===== config.mk =====
export PLATFORM = asap7
export DESIGN_NAME = bram_stream_reader
export DESIGN_NICKNAME = d
export VERILOG_FILES = /design/src/rtl/bram_stream_reader.sv
export SDC_FILE = /design/constraint.sdc
export NUM_CORES = 1
export LEC_CHECK = 0
export BUFFER_PORTS_ARGS = -buffer_cell BUFx2_ASAP7_75t_R
export CORE_UTILIZATION = 30
export CORNER = WC
export DETAILED_ROUTE_END_ITERATION = 8
export PLACE_DENSITY_LB_ADDON = 0.15
export SETUP_SLACK_MARGIN = 30.0
export SLEW_MARGIN = 0
export SYNTH_ARGS = -nofsm -noshare
export SYNTH_HDL_FRONTEND = slang
export SYNTH_SLANG_ARGS = --single-unit

===== constraint.sdc =====
# times in ps, capacitances in fF
create_clock -name clk -period 570 [get_ports clk]
set_input_delay 85.5 -clock clk [delete_from_list [all_inputs] [get_ports clk]]
set_output_delay 85.5 -clock clk [all_outputs]
set_load 2 [all_outputs]

===== src/rtl/bram_stream_reader.sv =====
// Streams LENGTH words from a 1-cycle-latency block RAM, starting at BASE_ADDR and wrapping
// around the address space, onto a valid/ready stream through a 2-entry skid FIFO.
module bram_stream_reader #(
  parameter int DATA_WIDTH = 8,
  parameter int ADDR_WIDTH = 2
) (
  input  logic                  clk,
  input  logic                  reset_n,
  input  logic                  start,
  input  logic [ADDR_WIDTH-1:0] base_addr,
  input  logic [ADDR_WIDTH:0]   length,
  output logic                  busy,
  output logic                  done,
  output logic [ADDR_WIDTH-1:0] r_addr,
  input  logic [DATA_WIDTH-1:0] r_data,
  output logic [DATA_WIDTH-1:0] m_data,
  output logic                  m_valid,
  input  logic                  m_ready,
  output logic                  m_last
);

  localparam logic [ADDR_WIDTH:0] MAX_LEN = {1'b1, {ADDR_WIDTH{1'b0}}};

  typedef enum logic [1:0] {S_IDLE, S_RUN, S_DRAIN} state_e;

  state_e                  state_q, state_d;
  logic [ADDR_WIDTH-1:0]   addr_q, addr_d;
  logic [ADDR_WIDTH:0]     remain_q, remain_d;
  logic                    done_q, done_d;
  logic                    inflight_q, inflight_last_q;
  logic [DATA_WIDTH-1:0]   fifo_data_q [2];
  logic                    fifo_last_q [2];
  logic                    wr_ptr_q, rd_ptr_q;
  logic [1:0]              count_q, count_d;
  logic                    rd_en, last_issue, push, pop, credit_ok;

  assign m_valid = (count_q != 2'd0);
  assign m_data  = fifo_data_q[rd_ptr_q];
  assign m_last  = m_valid & fifo_last_q[rd_ptr_q];
  assign busy    = (state_q != S_IDLE);
  assign done    = done_q;
  assign r_addr  = addr_q;

  assign push = inflight_q;
  assign pop  = m_valid & m_ready;
  // A new read may only be issued if its word is guaranteed a FIFO slot when it lands.
  assign credit_ok = ({1'b0, count_q} + {2'b00, inflight_q}) < (3'd2 + {2'b00, pop});

  always_comb begin
    state_d    = state_q;
    addr_d     = addr_q;
    remain_d   = remain_q;
    done_d     = 1'b0;
    rd_en      = 1'b0;
    last_issue = 1'b0;
    case (state_q)
      S_IDLE: begin
        if (start) begin
          if (length == '0) begin
            done_d = 1'b1;
          end else begin
            state_d  = S_RUN;
            addr_d   = base_addr;
            remain_d = (length > MAX_LEN) ? MAX_LEN : length;
          end
        end
      end
      S_RUN: begin
        if (credit_ok) begin
          rd_en    = 1'b1;
          addr_d   = addr_q + 1'b1;
          remain_d = remain_q - 1'b1;
          if (remain_q == (ADDR_WIDTH+1)'(1)) begin
            last_issue = 1'b1;
            state_d    = S_DRAIN;
          end
        end
      end
      S_DRAIN: begin
        if (pop && fifo_last_q[rd_ptr_q]) begin
          state_d = S_IDLE;
          done_d  = 1'b1;
        end
      end
      default: state_d = S_IDLE;
    endcase
  end

  always_comb begin
    count_d = count_q;
    case ({push, pop})
      2'b10:   count_d = count_q + 2'd1;
      2'b01:   count_d = count_q - 2'd1;
      default: count_d = count_q;
    endcase
  end

  always_ff @(posedge clk or negedge reset_n) begin
    if (!reset_n) begin
      state_q         <= S_IDLE;
      addr_q          <= '0;
      remain_q        <= '0;
      done_q          <= 1'b0;
      inflight_q      <= 1'b0;
      inflight_last_q <= 1'b0;
      wr_ptr_q        <= 1'b0;
      rd_ptr_q        <= 1'b0;
      count_q         <= 2'd0;
      for (int i = 0; i < 2; i++) begin
        fifo_data_q[i] <= '0;
        fifo_last_q[i] <= 1'b0;
      end
    end else begin
      state_q         <= state_d;
      addr_q          <= addr_d;
      remain_q        <= remain_d;
      done_q          <= done_d;
      inflight_q      <= rd_en;
      inflight_last_q <= last_issue;
      count_q         <= count_d;
      if (push) begin
        fifo_data_q[wr_ptr_q] <= r_data;
        fifo_last_q[wr_ptr_q] <= inflight_last_q;
        wr_ptr_q              <= ~wr_ptr_q;
      end
      if (pop) begin
        rd_ptr_q <= ~rd_ptr_q;
      end
    end
  end

endmodule


==> results.sh, run 1 <==
export IMPL_p_clk_share_pct=10.9
export IMPL_avgViaCountPerCell=5.50
export IMPL_crit_arrival_ps=380
export IMPL_gp_congestion=0.512
export IMPL_cts_tree="done"
export IMPL_drtAntennaViolNets=0
export IMPL_max_freq_ghz=2.15
export IMPL_status="finished, final reports clean"
export IMPL_post_route_min_period_ps=465
export IMPL_whs_path_depth=2
export IMPL_p_switching_uw=114
export IMPL_ys_seq_elements=32
export IMPL_clock_skew_ps=7.40
export IMPL_drc=0
export IMPL_wl_m2_um=178
export IMPL_final_max_slew_violation_count=0
export IMPL_hpwl_um=314
export IMPL_rsz0062_at_grt="false"
export IMPL_tns_ps=0
export IMPL_cts_buffers=5
export IMPL_cts_resized=0
export IMPL_cts_setup_buffers=0
export IMPL_drt_total_wl_um=442
export IMPL_leakagePower_uw=0.248
export IMPL_synth_cell_types=30
export IMPL_fp_dieH_um=11.2
export IMPL_die_area_um2=124
export IMPL_io_pins=31
export IMPL_placementRows=33
export IMPL_cap_viol_max_count=0
export IMPL_pwr_share_seq_pct=36.7
export IMPL_grt_max_degree=33
export IMPL_p_sw_share_pct=38.2
export IMPL_end_kind="output port"
export IMPL_nNetsFinal=251
export IMPL_ff2ff_path_depth=4
export IMPL_r2r_start="state_q[0]$_DFFE_PN0P_"
export IMPL_vias=1654
export IMPL_start_util_pct=30.9
export IMPL_ys_seq_area_share_pct=48.2
export IMPL_start_kind="flop"
export IMPL_coreArea_um2=81.3
export IMPL_grt_pass1_vias=1648
export IMPL_worstPathRequired_ps=485
export IMPL_critPathKind="reg2out"
export IMPL_cts_buffer_depth=2
export IMPL_power_uw=298
export IMPL_holdWs_ps=32.5
export IMPL_syn2layout_area_growth_pct=20.6
export IMPL_grt_first_pass_wirelength_um=729
export IMPL_internal_power_uw=184
export IMPL_antenna_cells=0
export IMPL_clk_latency_ps=76
export IMPL_cts_clk_slew_worst_paths_ps=50
export IMPL_grt_util_all_layers_pct=4.57
export IMPL_dr_first_iter_drc_count=21
export IMPL_grt_remaining_overflow=0
export IMPL_final_hold_violation_count=0
export IMPL_ys_warnings_count=1
export IMPL_fin_crit_sh_pct=81.6
export IMPL_synth_area_um2=25.2
export IMPL_worstHoldPathType="in2reg"
export IMPL_route_m4_wl_um=39
export IMPL_cts_root_buf="BUFx2"
export IMPL_power_density_nw_per_um2=9840
export IMPL_wl_per_cell_um=1.47
export IMPL_max_slew_margin_rel_pct=24.4
export IMPL_crit_path_start="rd_ptr_q$_DFFE_PN0P_"
export IMPL_tightestPinTransition_ps=242
export IMPL_peakVddDrop_mv=1.95
export IMPL_wl_m3_um=212
export IMPL_final_setup_viol_count=0
export IMPL_numPortBuffers=30
export IMPL_first_pass_iters=2
export IMPL_cts_htree_levels=2
export IMPL_power_frac_comb_pct=52.3
export IMPL_fp_dieW_um=11.2
export IMPL_nFillCells=435
export IMPL_synthCells=176
export IMPL_hold_start="r_data[4]"
export IMPL_cts_sinks=32
export IMPL_crit_fanout=16
export IMPL_syn_area_per_cell_um2=0.143
export IMPL_cts_hold_buf=0
export IMPL_drive_gt1_share_pct=34.0
==> metal layers <==
| layer | vias up | share of wire, % | track usage [%] |
|---|---|---|---|
| M1 | 662 | - | - |
| M2 | 911 | 40 | 9.30 |
| M3 | 64 | 48 | 9.19 |
| M4 | 17 | 8.8 | 2.29 |
| M5 | 0 | 2.9 | 1.53 |
| M6 | 0 | 0 | 0 |
| M7 | - | 0 | 0 |
==> layout by cell type, fill, tap and decap left out, types with 2 or more instances in the layout <==
cell type and count:
OA22x2 2, OA211x2 9, AO21x1 22, AND3x1 2, AND2x2 7, OA21x2 14
XNOR2x2 2, BUFx2 37, NOR2x1 18, OR3x1 5, NAND2x1 15, INVx1 21
DFFASRHQNx1 32, TIEHIx1 32, OAI22x1 3
==> power by group through the flow <==
| stage | sequential, uW | clock [uW] | combinational (uW) |
|---|---|---|---|
| after floorplan | 105 | 0 | 145 |
| after global placement | 111 | 0 | 158 |
| after detailed placement | 111 | 0 | 158 |
| after CTS | 110 | 33.4 | 158 |
| after global routing | 112 | 34.7 | 166 |
| final | 110 | 32.6 | 156 |
==> flip-flops by register name (all words and copies together), names as in the netlist <==
signal and cells:
fifo_data_q 16, remain_q 3, count_q 2, fifo_last_q 2, r_addr 2, state_q 2
done 1, inflight_last_q 1, inflight_q 1, rd_ptr_q 1, wr_ptr_q 1
==> layout make-up <==
| type | instances | area, um^2 | share of cell area (%) |
|---|---|---|---|
| Clock inverter | 1 | 0.0729 | 0.240 |
| Tap cell | 66 | 1.92 | 6.35 |
| Clock buffer | 7 | 0.642 | 2.12 |
| Tie cell | 32 | 1.40 | 4.62 |
| Inverter | 22 | 1.01 | 3.32 |
| Multi-Input combinational cell | 110 | 10.9 | 35.9 |
| Timing Repair Buffer | 31 | 2.26 | 7.45 |
| Sequential cell | 32 | 12.1 | 40.0 |
==> kinds of logic (layout without fill, tap and decap cells) <==
logic type             Yosys count  in the layout  share of synthesized area, %
XOR/XNOR                         3              3                          1.91
flip-flops                      32             32                          48.2
other                            1             32                         0.174
buffers and inverters           33             61                          8.29
AO/OA/AOI/OAI                   54             54                          22.4
AND/OR/NAND/NOR                 53             53                          19.0
==> through the flow <==
stage | instances | cell area [um^2] | setup WS (ps) | utilization, %
after detailed placement | 293 | 29.6 | 183 | 36.4
after global routing | 301 | 30.3 | 83.7 | 37.3
after CTS | 301 | 30.3 | 96.7 | 37.3
final | 301 | 30.3 | 105 | 37.3
after floorplan | 207 | 26.5 | 203 | -
after global placement | 293 | 29.6 | 187 | 36.4
==> final timing paths <==
| check | endpoint | slack (ps) |
|---|---|---|
| min in group asynchronous | state_q[0]$_DFFE_PN0P_ | 43 |
| max | m_data[3] | 105 |
| min | fifo_data_q[12]$_DFFE_PN0P_ | 33 |
| max reg2reg | remain_q[0]$_DFFE_PN0P_ | 174 |
| max in group asynchronous | fifo_data_q[3]$_DFFE_PN0P_ | 474 |
| min reg2reg | r_addr[1]$_DFFE_PN0P_ | 89 |
==> Yosys cell counts <==
master	number	area share (%)
DFFASRHQNx1	32	48
AO21x1	22	7.7
INVx1	21	3.7
NOR2x1	18	6.3
NAND2x1	15	5.2
OA21x2	14	5.7
OA211x2	9	4.2
AND2x2	7	2.4
BUFx2	6	1.7
OR3x1	5	1.7
BUFx6f	3	1.7
OAI22x1	3	1.7
AND3x1	2	0.70
OA22x2	2	1.2
XNOR2x2	2	1.3
AND3x2	1	0.41
AND4x1	1	0.41
AND4x2	1	0.46
AO32x1	1	0.46
AOI21x1	1	0.46
AOI22x1	1	0.58
BUFx3	1	0.35
BUFx4f	1	0.46
INVx4	1	0.35
NAND2x2	1	0.58
OAI21x1	1	0.46
OR2x2	1	0.35
OR4x2	1	0.46
TIEHIx1	1	0.17
XOR2x2	1	0.64
==> critical path, stage by stage (launching register included) <==
cell         delay (ps)
DFFASRHQNx1         121
BUFx2                77
NAND2x1              35
OA21x2               37
BUFx2                32
Power figures use the tool's default switching activity.
==> inputs of run 2 (changes only) <==
clock period = 460 ps   (was 570 ps; I/O delays follow)
==> results.sh, run 2 (synthesis results as in run 1) <==
export IMPL_status="finished, final reports clean"
export IMPL_grt_remaining_overflow=0
export IMPL_tightestPinTransition_ps=221
export IMPL_final_setup_viol_count=0
export IMPL_cts_htree_levels=2
export IMPL_avgViaCountPerCell=5.37
export IMPL_placementRows=33
export IMPL_largest_reg_flops=16
export IMPL_post_route_min_period_ps=404
export IMPL_grt_pass1_vias=1603
export IMPL_end_kind="output port"
export IMPL_top_regs="fifo_data_q: 16 flops, remain_q: 3 flops"
export IMPL_wl_per_cell_um=1.46
export IMPL_r2r_end="remain_q[0]$_DFFE_PN0P_"
export IMPL_fp_dieH_um=11.2
export IMPL_tns_ps=0
export IMPL_hold_start="r_data[2]"
export IMPL_cts_buffer_depth=2
export IMPL_fin_cells=305
export IMPL_die_area_um2=124
export IMPL_rsz0062_at_grt="false"
export IMPL_crit_fanout=6
export IMPL_power_density_nw_per_um2=12400
export IMPL_syn2layout_area_growth_pct=22.7
export IMPL_cts_buffers=5
export IMPL_dp_cells=296
export IMPL_layout_cells_most_common="BUFx2"
export IMPL_nNetsFinal=255
export IMPL_grt_first_pass_wirelength_um=750
export IMPL_crit_arrival_ps=335
export IMPL_hpwl_um=318
export IMPL_drtAntennaViolNets=0
export IMPL_cts_sinks=32
export IMPL_cts_root_buf="BUFx2"
export IMPL_whs_path_depth=2
export IMPL_leakagePower_uw=0.258
export IMPL_io_pins=31
export IMPL_final_max_slew_violation_count=0
export IMPL_min_to="fifo_data_q[10]$_DFFE_PN0P_"
export IMPL_worstPathRequired_ps=391
export IMPL_clock_skew_ps=7.81
export IMPL_peakVddDrop_mv=2.48
export IMPL_fp_dieW_um=11.2
export IMPL_max_slew_margin_rel_pct=30.9
export IMPL_start_kind="flop"
export IMPL_clk_latency_ps=75
export IMPL_cts_clk_slew_worst_paths_ps=51
export IMPL_gp_congestion=0.511
export IMPL_numPortBuffers=30
export IMPL_start_util_pct=30.9
export IMPL_fin_crit_sh_pct=87.8
export IMPL_ff2ff_path_depth=4
export IMPL_dr_first_iter_drc_count=35
export IMPL_coreArea_um2=81.3
export IMPL_critPathKind="reg2out"
export IMPL_drt_total_wl_um=444
export IMPL_r2r_start="inflight_q$_DFF_PN0_"
export IMPL_final_cell_mix="BUFx2 (39), DFFASRHQNx1 (32), TIEHIx1 (32)"
export IMPL_vias=1639
export IMPL_regMostFlops="fifo_data_q"
export IMPL_rrSetupSlack_ps=80
export IMPL_final_hold_violation_count=0
export IMPL_drc=0
export IMPL_grt_util_all_layers_pct=4.70
export IMPL_worstHoldPathType="in2reg"
export IMPL_cap_viol_max_count=0
export IMPL_cts_tree="done"
export IMPL_antenna_cells=0
export IMPL_first_pass_iters=2
export IMPL_max_freq_ghz=2.47
export IMPL_drive_gt1_share_pct=35.1
export IMPL_grt_max_degree=33
run 2: cell types whose count changed in the layout (fill, tap and decap cells not counted):
cell    change
BUFx2       +2
INVx3       -1
BUFx10      +1
BUFx3       +1
BUFx8       +1
run 2: timing repair:
action,CTS,global route
resized for setup,1,0
hold buffers,0,0
setup endpoints to repair,8,0
setup buffers,1,0
run 2: metrics by stage:
stage,total power [uW],util (%),hold WS (ps),cell area [um^2],setup slack (ps)
final,383,38.0,16.4,30.9,55.9
after global routing,401,38.0,11.1,30.9,38.6
after CTS,387,38.0,14.3,30.9,49.7
after detailed placement,335,36.7,86.5,29.8,87.5
after global placement,336,36.7,88.4,29.8,91.9
after floorplan,310,-,40.8,26.5,93.2
run 2: power by group:
part,leakage (uW),internal (uW),switching (uW)
clock network,0.0165,28.6,21.8
logic,0.169,106,94.0
registers,0.0733,106,26.3
total,0.258,241,142
run 2: routing by layer:
layer / wire (um) / track usage (%) / vias up
M4: 37 / 2.09 / 15
M2: 181 / 10.1 / 891
M1: - / - / 670
M3: 213 / 9.22 / 63
M7: 0 / 0 / -
M6: 0 / 0 / 0
M5: 12 / 1.53 / 0
run 2: final cells by class:
class / instances / area (um^2)
fillers: 474 / 50.4
clock buffers: 8 / 0.948
repair buffers: 35 / 2.57
well taps: 66 / 1.92
flip-flops and latches: 32 / 12.1
tie cells: 32 / 1.40
multi-input cells: 110 / 10.9
inverters: 22 / 1.01
run 2: worst max-delay path: stages, from the launching register on:
cell         delay [ps]
DFFASRHQNx1         132
NAND2x2              39
OA211x2              54
BUFx2                36
run 2: how the worst max path moves through the flow:
| stage | startpoint | to | slack, ps | cells after the start |
|---|---|---|---|---|
| CTS | count_q[0]$_DFFE_PN0P_ | m_last | 50 | 3 |
| global placement | inflight_q$_DFF_PN0_ | remain_q[0]$_DFFE_PN0P_ | 92 | 4 |
| floorplan | inflight_q$_DFF_PN0_ | r_addr[0]$_DFFE_PN0P_ | 93 | 5 |
| finish | count_q[0]$_DFFE_PN0P_ | m_last | 56 | 3 |
| global route | count_q[0]$_DFFE_PN0P_ | m_last | 39 | 3 |
| detailed placement | inflight_q$_DFF_PN0_ | remain_q[0]$_DFFE_PN0P_ | 87 | 4 |
==> inputs of run 3 (changes only) <==
ABC_AREA = 1   (was default)
==> results.sh, run 3 <==
export IMPL_die_area_um2=128
export IMPL_r2r_start="state_q[1]$_DFFE_PN0P_"
export IMPL_clock_skew_ps=7.20
export IMPL_final_setup_viol_count=0
export IMPL_worstPathRequired_ps=391
export IMPL_hold_start="start"
export IMPL_antenna_cells=0
export IMPL_wl_per_cell_um=1.47
export IMPL_crit_path_max_incr_delay_ps=109
export IMPL_synth_top_cell_area_share_pct=46.6
export IMPL_synthTopCellsByArea="DFFASRHQNx1 (47%), NAND2x1 (11%), OA21x2 (7.1%), AOI21x1 (5.4%), OAI21x1 (5.4%)"
export IMPL_coreArea_um2=85.3
export IMPL_worstHoldPathType="in2reg"
export IMPL_power_uw=402
export IMPL_grt_util_all_layers_pct=4.74
export IMPL_syn2layout_area_growth_pct=23.5
export IMPL_min_to="done$_DFF_PN0_"
export IMPL_synth_top_area_cell="DFFASRHQNx1"
export IMPL_crit_fanout=3
export IMPL_max_slew_margin_rel_pct=26.0
export IMPL_crit_family="buffers and inverters"
export IMPL_cts_root_buf="BUFx2"
export IMPL_rsz0062_at_grt="true"
export IMPL_final_cell_mix="BUFx2 (40), NAND2x1 (34), DFFASRHQNx1 (32), TIEHIx1 (32), OA21x2 (18)"
export IMPL_tightestPinTransition_ps=237
export IMPL_final_max_slew_violation_count=0
export IMPL_drt_total_wl_um=462
export IMPL_drive_gt1_share_pct=35.2
export IMPL_start_kind="flop"
export IMPL_synth_area_um2=26.0
export IMPL_cts_buffer_depth=2
export IMPL_synth_most_common_cell="NAND2x1"
export IMPL_max_freq_ghz=2.41
export IMPL_drtAntennaViolNets=0
export IMPL_whs_path_depth=2
export IMPL_post_route_min_period_ps=415
export IMPL_fp_dieH_um=11.3
export IMPL_start_util_pct=30.5
export IMPL_grt_remaining_overflow=0
export IMPL_cts_hold_buf=0
export IMPL_cts_sinks=32
export IMPL_multi_input_comb_area_um2=12.4
export IMPL_cts_clk_slew_worst_paths_ps=50
export IMPL_syn_area_per_cell_um2=0.146
export IMPL_hpwl_um=330
export IMPL_layout_setup_ws_ps=45.3
export IMPL_cap_viol_max_count=0
export IMPL_grt_max_degree=33
export IMPL_avgViaCountPerCell=5.45
export IMPL_cts_tree="done"
export IMPL_critPathBufInv=4
export IMPL_placementRows=34
export IMPL_ys_seq_area_share_pct=46.6
export IMPL_crit_chain="BUFx3, INVx3, NOR2x1, OAI21x1, INVx1, BUFx2"
export IMPL_regArea_um2=12.1
export IMPL_largest_reg_flops=16
export IMPL_crit_arrival_ps=346
export IMPL_top_regs="fifo_data_q: 16 flops, remain_q: 3 flops"
export IMPL_regMostFlops="fifo_data_q"
export IMPL_end_kind="output port"
export IMPL_fin_crit_sh_pct=90.1
export IMPL_synth_cell_types=25
export IMPL_leakagePower_uw=0.268
export IMPL_place_ws_ps=60.8
export IMPL_gp_congestion=0.510
export IMPL_cts_htree_levels=2
export IMPL_numPortBuffers=30
export IMPL_drc=0
export IMPL_synthCells=178
export IMPL_r2r_end="remain_q[0]$_DFFE_PN0P_"
export IMPL_ys_flop_type="DFFASRHQNx1"
export IMPL_synthArstFlopShare_pct=100
export IMPL_dr_first_iter_drc_count=15
export IMPL_nNetsFinal=263
export IMPL_io_pins=31
export IMPL_tns_ps=0
export IMPL_grt_first_pass_wirelength_um=750
export IMPL_final_hold_violation_count=0
export IMPL_fp_dieW_um=11.3
export IMPL_ys_seq_elements=32
export IMPL_power_density_nw_per_um2=12500
export IMPL_grt_pass1_vias=1605
export IMPL_nFillCells=452
export IMPL_peakVddDrop_mv=2.79
export IMPL_ff2ff_path_depth=6
export IMPL_cts_buffers=5
export IMPL_critPathKind="reg2out"
export IMPL_clk_latency_ps=77
export IMPL_vias=1716
export IMPL_first_pass_iters=2
export IMPL_rrSetupSlack_ps=55
export IMPL_slowest_stage="DFFASRHQNx1"
export IMPL_layout_cells_most_common="BUFx2"
export IMPL_status="finished, final reports clean"
export IMPL_yosys_top_cells_count="NAND2x1 (34), DFFASRHQNx1 (32), OA21x2 (18), INVx1 (15)"
export IMPL_ys_warnings_count=1
[run 3: how the worst max path moves through the flow]
| stage | cells past startpoint | start | endpoint | slack [ps] |
|---|---|---|---|---|
| finish | 6 | rd_ptr_q$_DFFE_PN0P_ | m_last | 45 |
| global route | 6 | rd_ptr_q$_DFFE_PN0P_ | m_last | 28 |
| floorplan | 6 | state_q[0]$_DFFE_PN0P_ | r_addr[0]$_DFFE_PN0P_ | 98 |
| CTS | 5 | rd_ptr_q$_DFFE_PN0P_ | m_last | 33 |
| global placement | 6 | state_q[0]$_DFFE_PN0P_ | r_addr[0]$_DFFE_PN0P_ | 65 |
| detailed placement | 6 | state_q[1]$_DFFE_PN0P_ | remain_q[0]$_DFFE_PN0P_ | 61 |
[run 3: area by class of cell]
| type | instances | area share [%] |
|---|---|---|
| tap | 68 | 6.17 |
| clock buffer | 7 | 2.00 |
| inverter | 17 | 2.49 |
| multi-input combinational | 121 | 38.5 |
| sequential | 32 | 37.7 |
| timing repair buffer | 37 | 8.53 |
| clock inverter | 1 | 0.227 |
| tie | 32 | 4.35 |
[run 3: cells by family (layout without fill, tap and decap cells)]
family                 Yosys count  count (layout)  synth area share, %
AO/OA/AOI/OAI                   52              52                 21.6
XOR/XNOR                         6               6                 3.70
buffers and inverters           24              62                 5.66
flip-flops                      32              32                 46.6
other                            1              32                0.168
AND/OR/NAND/NOR                 63              63                 22.2
[run 3: report_power, final]
part | total, uW | leakage, uW | internal, uW | switching [uW]
clock network | 41.2 | 0.0110 | 18.2 | 23.1
registers | 140 | 0.0783 | 111 | 28.7
logic | 221 | 0.179 | 109 | 112
[run 3: routing by layer]
layer  track usage (%)  vias up  wire length (um)  part of all wire [%]
M7                   0        -                 0                     0
M6                   0        0                 0                     0
M5                2.03        0                18                   3.9
M4                2.06       18                40                   8.7
M3                8.63       75               210                    45
M2                10.8      949               193                    42
M1                   -      674                 -                     -
[run 3: repair_timing]
| action | in CTS | in global routing |
|---|---|---|
| setup endpoints to repair | 6 | 1 |
| setup buffers | 4 | 1 |
| gates resized for setup | 0 | 1 |
| cloned | 0 | 0 |
[run 3: stage by stage]
stage | cells | utilization, % | instance area (um^2) | hold WS [ps]
6_report | 315 | 37.7 | 32.1 | 14.4
5_1_grt | 315 | 37.7 | 32.1 | 9.74
4_1_cts | 314 | 37.6 | 32.0 | 11.7
3_5_place_dp | 302 | 36.4 | 31.0 | 87.1
3_3_place_gp | 302 | 36.4 | 31.0 | 87.0
2_1_floorplan | 209 | - | 27.4 | 40.8
